### src/rtl/ir_hit_decoder.sv
// IR hit-sensor front end: synchronises the receiver output, measures mark/space
// widths in ticks, decodes a start+ID pulse-width frame and latches foreign hits.
module ir_hit_decoder #(
  parameter int unsigned CLK_DIV   = 400,
  parameter int unsigned ID_BITS   = 4,
  parameter int unsigned OWN_ID    = 0,
  parameter int unsigned START_MIN = 200,
  parameter int unsigned START_MAX = 280,
  parameter int unsigned ZERO_MIN  = 40,
  parameter int unsigned ZERO_MAX  = 80,
  parameter int unsigned ONE_MIN   = 100,
  parameter int unsigned ONE_MAX   = 140,
  parameter int unsigned SPACE_MIN = 40,
  parameter int unsigned SPACE_MAX = 80
) (
  input  logic               PCLK,
  input  logic               PRESERN,
  input  logic               ir_rx_n,
  input  logic               hit_clr,
  output logic               hit_data,
  output logic [ID_BITS-1:0] hit_id,
  output logic               hit_overrun,
  output logic [7:0]         err_cnt,
  output logic               busy
);

  localparam int PW = (CLK_DIV > 1) ? $clog2(CLK_DIV) : 1;
  localparam int BW = $clog2(ID_BITS + 1);

  localparam logic [8:0] START_LO = 9'(START_MIN);
  localparam logic [8:0] START_HI = 9'(START_MAX);
  localparam logic [8:0] ZERO_LO  = 9'(ZERO_MIN);
  localparam logic [8:0] ZERO_HI  = 9'(ZERO_MAX);
  localparam logic [8:0] ONE_LO   = 9'(ONE_MIN);
  localparam logic [8:0] ONE_HI   = 9'(ONE_MAX);
  localparam logic [8:0] SPACE_LO = 9'(SPACE_MIN);
  localparam logic [8:0] SPACE_HI = 9'(SPACE_MAX);

  typedef enum logic [2:0] {
    S_IDLE, S_START, S_SPACE, S_BIT, S_DONE, S_ERR_WAIT
  } state_t;

  function automatic logic in_win(input logic [8:0] w, input logic [8:0] lo,
                                  input logic [8:0] hi);
    return (w >= lo) && (w <= hi);
  endfunction

  logic ir_meta_q, ir_s_q, ir_s_d_q;
  logic fall, rise, edge_det;

  always_ff @(posedge PCLK or negedge PRESERN) begin
    if (!PRESERN) begin
      ir_meta_q <= 1'b1;
      ir_s_q    <= 1'b1;
      ir_s_d_q  <= 1'b1;
    end else begin
      ir_meta_q <= ir_rx_n;
      ir_s_q    <= ir_meta_q;
      ir_s_d_q  <= ir_s_q;
    end
  end

  assign fall     = ir_s_d_q & ~ir_s_q;
  assign rise     = ~ir_s_d_q & ir_s_q;
  assign edge_det = fall | rise;

  logic [PW-1:0] presc_q;
  logic [8:0]    width_q, width_now;
  logic          tick;

  assign tick = (presc_q == PW'(CLK_DIV - 1));
  // Include the tick of the edge cycle itself so D cycles read as floor(D/CLK_DIV).
  assign width_now = (tick && (width_q != 9'd511)) ? width_q + 9'd1 : width_q;

  always_ff @(posedge PCLK or negedge PRESERN) begin
    if (!PRESERN) begin
      presc_q <= '0;
      width_q <= '0;
    end else if (edge_det) begin
      presc_q <= '0;
      width_q <= '0;
    end else begin
      presc_q <= tick ? '0 : presc_q + PW'(1);
      width_q <= width_now;
    end
  end

  state_t             state_q, state_d;
  logic [BW-1:0]      bit_cnt_q, bit_cnt_d;
  logic [ID_BITS-1:0] sr_q, sr_d;

  always_comb begin
    state_d   = state_q;
    bit_cnt_d = bit_cnt_q;
    sr_d      = sr_q;
    case (state_q)
      S_IDLE: if (fall) begin
        state_d   = S_START;
        bit_cnt_d = '0;
        sr_d      = '0;
      end
      S_START: begin
        if (rise) state_d = in_win(width_now, START_LO, START_HI) ? S_SPACE : S_ERR_WAIT;
        else if (width_now > START_HI) state_d = S_ERR_WAIT;
      end
      S_SPACE: begin
        if (fall) state_d = in_win(width_now, SPACE_LO, SPACE_HI) ? S_BIT : S_ERR_WAIT;
        else if (width_now > SPACE_HI) state_d = S_ERR_WAIT;
      end
      S_BIT: begin
        if (rise) begin
          if (in_win(width_now, ZERO_LO, ZERO_HI) || in_win(width_now, ONE_LO, ONE_HI)) begin
            sr_d      = {in_win(width_now, ONE_LO, ONE_HI), sr_q[ID_BITS-1:1]};
            bit_cnt_d = bit_cnt_q + BW'(1);
            state_d   = (bit_cnt_q == BW'(ID_BITS - 1)) ? S_DONE : S_SPACE;
          end else begin
            state_d = S_ERR_WAIT;
          end
        end else if (width_now > ONE_HI) begin
          state_d = S_ERR_WAIT;
        end
      end
      S_DONE: state_d = S_IDLE;
      // A mark-end cycle still carries the mark width, so it never counts as idle time.
      S_ERR_WAIT: if (ir_s_q && !edge_det && (width_now > SPACE_HI)) state_d = S_IDLE;
      default: state_d = S_IDLE;
    endcase
  end

  always_ff @(posedge PCLK or negedge PRESERN) begin
    if (!PRESERN) begin
      state_q   <= S_IDLE;
      bit_cnt_q <= '0;
      sr_q      <= '0;
    end else begin
      state_q   <= state_d;
      bit_cnt_q <= bit_cnt_d;
      sr_q      <= sr_d;
    end
  end

  logic               hit_data_q, hit_ovr_q, busy_q;
  logic [ID_BITS-1:0] hit_id_q;
  logic [7:0]         err_cnt_q;
  logic               accept, err_inc;

  assign accept  = (state_q == S_DONE) && (sr_q != ID_BITS'(OWN_ID));
  assign err_inc = (state_d == S_ERR_WAIT) && (state_q != S_ERR_WAIT);

  always_ff @(posedge PCLK or negedge PRESERN) begin
    if (!PRESERN) begin
      hit_data_q <= 1'b0;
      hit_ovr_q  <= 1'b0;
      hit_id_q   <= '0;
      err_cnt_q  <= '0;
      busy_q     <= 1'b0;
    end else begin
      if (accept) begin
        hit_data_q <= 1'b1;
        hit_id_q   <= sr_q;
        hit_ovr_q  <= hit_clr ? 1'b0 : (hit_ovr_q | hit_data_q);
      end else if (hit_clr) begin
        hit_data_q <= 1'b0;
        hit_ovr_q  <= 1'b0;
      end
      if (err_inc && (err_cnt_q != 8'hFF)) err_cnt_q <= err_cnt_q + 8'd1;
      busy_q <= (state_d != S_IDLE);
    end
  end

  assign hit_data    = hit_data_q;
  assign hit_id      = hit_id_q;
  assign hit_overrun = hit_ovr_q;
  assign err_cnt     = err_cnt_q;
  assign busy        = busy_q;

endmodule

### config.mk
export PLATFORM = ihp-sg13g2
export DESIGN_NAME = ir_hit_decoder
export DESIGN_NICKNAME = d
export VERILOG_FILES = /design/src/rtl/ir_hit_decoder.sv
export SDC_FILE = /design/constraint.sdc
export NUM_CORES = 1
export LEC_CHECK = 0
export BUFFER_PORTS_ARGS = -buffer_cell sg13g2_buf_2
export CORE_MARGIN = 25
export CORE_UTILIZATION = 50
export DETAILED_ROUTE_END_ITERATION = 12
export PLACE_DENSITY = 0.7
export SLEW_MARGIN = 15
export SYNTH_ARGS = -nofsm -noshare
export SYNTH_HDL_FRONTEND = slang
export SYNTH_SLANG_ARGS = --single-unit
### constraint.sdc
create_clock -name PCLK -period 2.4 [get_ports PCLK]
set_input_delay 0.72 -clock PCLK [delete_from_list [all_inputs] [get_ports PCLK]]
set_output_delay 0.72 -clock PCLK [all_outputs]
set_load 0.02 [all_outputs]
==> results.sh <==
export IMPL_status="finished, final reports clean"
export IMPL_crit_path_end_kind="flip-flop"
export IMPL_peakVddDrop_mv=3.290
export IMPL_reg2reg_from="presc_q[0]"
export IMPL_crit_required_ns=2.51
export IMPL_r2r_end="err_cnt[2]"
export IMPL_finalCriticalPeriod_ns=2.202
export IMPL_dpl_cell_area_um2=4981
export IMPL_worstSkewPairLatency_ns=0.23
export IMPL_path_max_fanout=8
export IMPL_synth_area_um2=4826
export IMPL_finalInstanceArea_um2=5155
export IMPL_htree_levels=3
export IMPL_hold_path_depth=0
export IMPL_cellPowerDensity_nw_per_um2=331.4
export IMPL_core_um2=9208
export IMPL_drt_total_wl_um=7963
export IMPL_die_area_um2=21980
export IMPL_grt_max_degree=9
export IMPL_root_buffer="buf_4"
export IMPL_worst_slack_ns=0.1977
export IMPL_dr_wl_metal4_um=431
export IMPL_rows=25
export IMPL_reg2reg_slack_ns=0.20
export IMPL_portBuffers=18
export IMPL_drv_cap=0
export IMPL_finalCritPeriodShare=0.9176
export IMPL_relSlewSlack=0.8355
export IMPL_post_route_drc_count=0
export IMPL_hold_start="ir_meta_q"
export IMPL_ios=19
export IMPL_power_leakage_nw=277.2
export IMPL_ys_seq_area_frac=0.4669
export IMPL_worst_slew_pin_slew_ns=0.4125
export IMPL_post_route_util=0.5598
export IMPL_ys_ff_latch=46
export IMPL_ant_nets=0
export IMPL_layout_area_overhead_vs_synth_pct=6.805
export IMPL_fmaxAchievable_mhz=454.1
export IMPL_finalWeightedCongestion=0.4921
export IMPL_hold_end="ir_s_q"
export IMPL_critPathKind="reg2reg"
export IMPL_tap_cells=0
export IMPL_die_w_um=148.2
export IMPL_syn_area_per_cell_um2=15.98
export IMPL_clockBufferDepth=2
export IMPL_cts_buffers=9
export IMPL_start_kind="flip-flop"
export IMPL_ys_warn_count=1
export IMPL_yosysTopAreaCellShare=0.4669
export IMPL_n_antenna_cell=0
export IMPL_fin_worst_skew_ns=0.006117
export IMPL_wl_metal3_um=3751
export IMPL_grt_ovfl_total=0
export IMPL_cts_sinks=46
export IMPL_maxSlewViolCount=0
export IMPL_viasPerCell=6.748
export IMPL_drv_fanout=0
export IMPL_initial_core_util=0.5241
export IMPL_setup_violations=0
export IMPL_r2r_cells=11
export IMPL_hpwl_um=6002
export IMPL_critPathArrivalTime_ns=2.31
export IMPL_die_y_um=148.2
export IMPL_nNetsFinal=345
export IMPL_hold_path_class="reg2reg"
export IMPL_dp_cells=326
export IMPL_synth_cell_type_count=34
export IMPL_preCtsSetupSlack_ns=0.08700
export IMPL_hold_violations=0
export IMPL_gr_usage_all_layers=0.05160
export IMPL_syn_num_nets=306
export IMPL_antenna_found_initial=0
export IMPL_synthTopCellsByArea="dfrbpq_1, nor2_1, nand2_1"
export IMPL_wl_per_cell_um=23.35
export IMPL_synth_top_area_cell="dfrbpq_1"
export IMPL_vias=2301
export IMPL_synth_cells=302
export IMPL_clkTransAtPathRegs_ns=0.04
export IMPL_drt_metal2_wl_um=3756
export IMPL_grt_pass1_wl_um=13050
export IMPL_drt_iter0_drc=137
export IMPL_drive_gt1_frac=0.1114
export IMPL_grt_pass1_vias=2248
export IMPL_firstDrtPassIters=4
export IMPL_instances_no_fill=341
export IMPL_cts_tree="built"
-- stage by stage --
stage / power [W] / setup TNS, ns / hold slack, ns
2_1_floorplan: 0.001335 / 0 / 0.1836
3_3_place_gp: 0.001414 / 0 / 0.1851
3_5_place_dp: 0.001420 / 0 / 0.1860
4_1_cts: 0.001722 / 0 / 0.2007
5_1_grt: 0.001782 / -0.002701 / 0.2075
6_report: 0.001708 / 0 / 0.1976
-- timing repair --
action / CTS / global route
setup buffers: 0 / 4
endpoints found under the setup margin: 0 / 8
hold buffers: 0 / 0
resized for setup: 0 / 1
-- placed cells by master, fill, tap and decap left out, types with 5 or more instances in the layout --
cell type / count
mux2_1: 8
o21ai_1: 20
and3_1: 5
inv_1: 20
nor2_1: 32
a21oi_1: 13
xor2_1: 9
a221oi_1: 13
buf_1: 23
nand4_1: 7
dfrbpq_1: 46
and4_1: 5
nand3_1: 17
nand2_1: 30
nor3_1: 13
a21o_1: 6
buf_4: 10
xnor2_1: 6
nand2b_1: 7
nor4_1: 6
buf_2: 21
-- how the worst max path moves through the flow --
stage / endpoint / depth (start not counted) / slack, ns / start
floorplan: err_cnt[6] / 12 / 0.42 / presc_q[1]
global placement: err_cnt[3] / 10 / 0.21 / presc_q[1]
detailed placement: err_cnt[3] / 10 / 0.09 / presc_q[0]
CTS: err_cnt[3] / 10 / 0.06 / presc_q[0]
global route: err_cnt[3] / 11 / -0.003 / presc_q[0]
finish: err_cnt[2] / 11 / 0.20 / presc_q[0]
-- area by class of cell --
cell class / instances / area (µm²)
Clock inverter: 2 / 10.89
Timing Repair Buffer: 45 / 372.0
Sequential cell: 46 / 2253
Clock buffer: 9 / 130.6
Multi-Input combinational cell: 221 / 2290
Inverter: 18 / 97.98
Fill cell: 494 / 4053
-- sequential cells by signal, summed over array words and instances (netlist names), 3 cells and up --
name,cells
sr_q,4
err_cnt,8
state_q,3
hit_id,4
presc_q,9
bit_cnt_q,3
width_q,9
-- worst max-delay path, stage by stage, from the launching register on --
cell and delay (ns):
dfrbpq_1 0.24, and4_2 0.25, nand3_1 0.17, or4_1 0.20, a221oi_1 0.21, o21ai_1 0.13
a22oi_1 0.20, buf_2 0.15, nand2b_2 0.08, buf_1 0.14, a221oi_1 0.19, xor2_1 0.13
-- metal layers --
| metal | part of all wire | vias to the layer above | global-route usage |
|---|---|---|---|
| Metal1 | - | 1183 | - |
| Metal2 | 0.47 | 1034 | 0.1208 |
| Metal3 | 0.47 | 80 | 0.08825 |
| Metal4 | 0.054 | 4 | 0.0008419 |
| Metal5 | 0.0030 | - | 0 |
-- where the power goes --
group / total, W / internal, W / switching, W
Clock: 0.000302 / 0.000140 / 0.000161
Sequential: 0.00117 / 0.00113 / 0.0000434
Combinational: 0.000237 / 0.0000965 / 0.000140
-- synth_stat cells --
master / number
a21o_1: 6
a21oi_1: 13
a221oi_1: 13
a22oi_1: 3
and2_1: 2
and3_1: 5
and4_1: 6
and4_2: 1
buf_1: 12
buf_4: 2
buf_8: 3
dfrbpq_1: 46
inv_1: 18
mux2_1: 8
nand2_1: 30
nand2b_1: 7
nand2b_2: 1
nand3_1: 17
nand3b_1: 3
nand4_1: 7
nor2_1: 32
nor2_2: 1
nor2b_1: 2
nor2b_2: 1
nor3_1: 13
nor3_2: 1
nor4_1: 6
nor4_2: 1
o21ai_1: 20
or2_1: 3
or3_1: 1
or4_1: 3
xnor2_1: 6
xor2_1: 9
-- cells by family after synthesis --
group                     after synthesis  synth area share
and+or+nand+nor                       143            0.2752
AOI/OAI and AO/OA                      55            0.1237
DFF                                    46            0.4669
buffers and inverters                  35           0.05902
xor gates and xnor gates               15           0.04511
muxes                                   8           0.03008
Note: power is estimated with default switching activity, not from simulation.
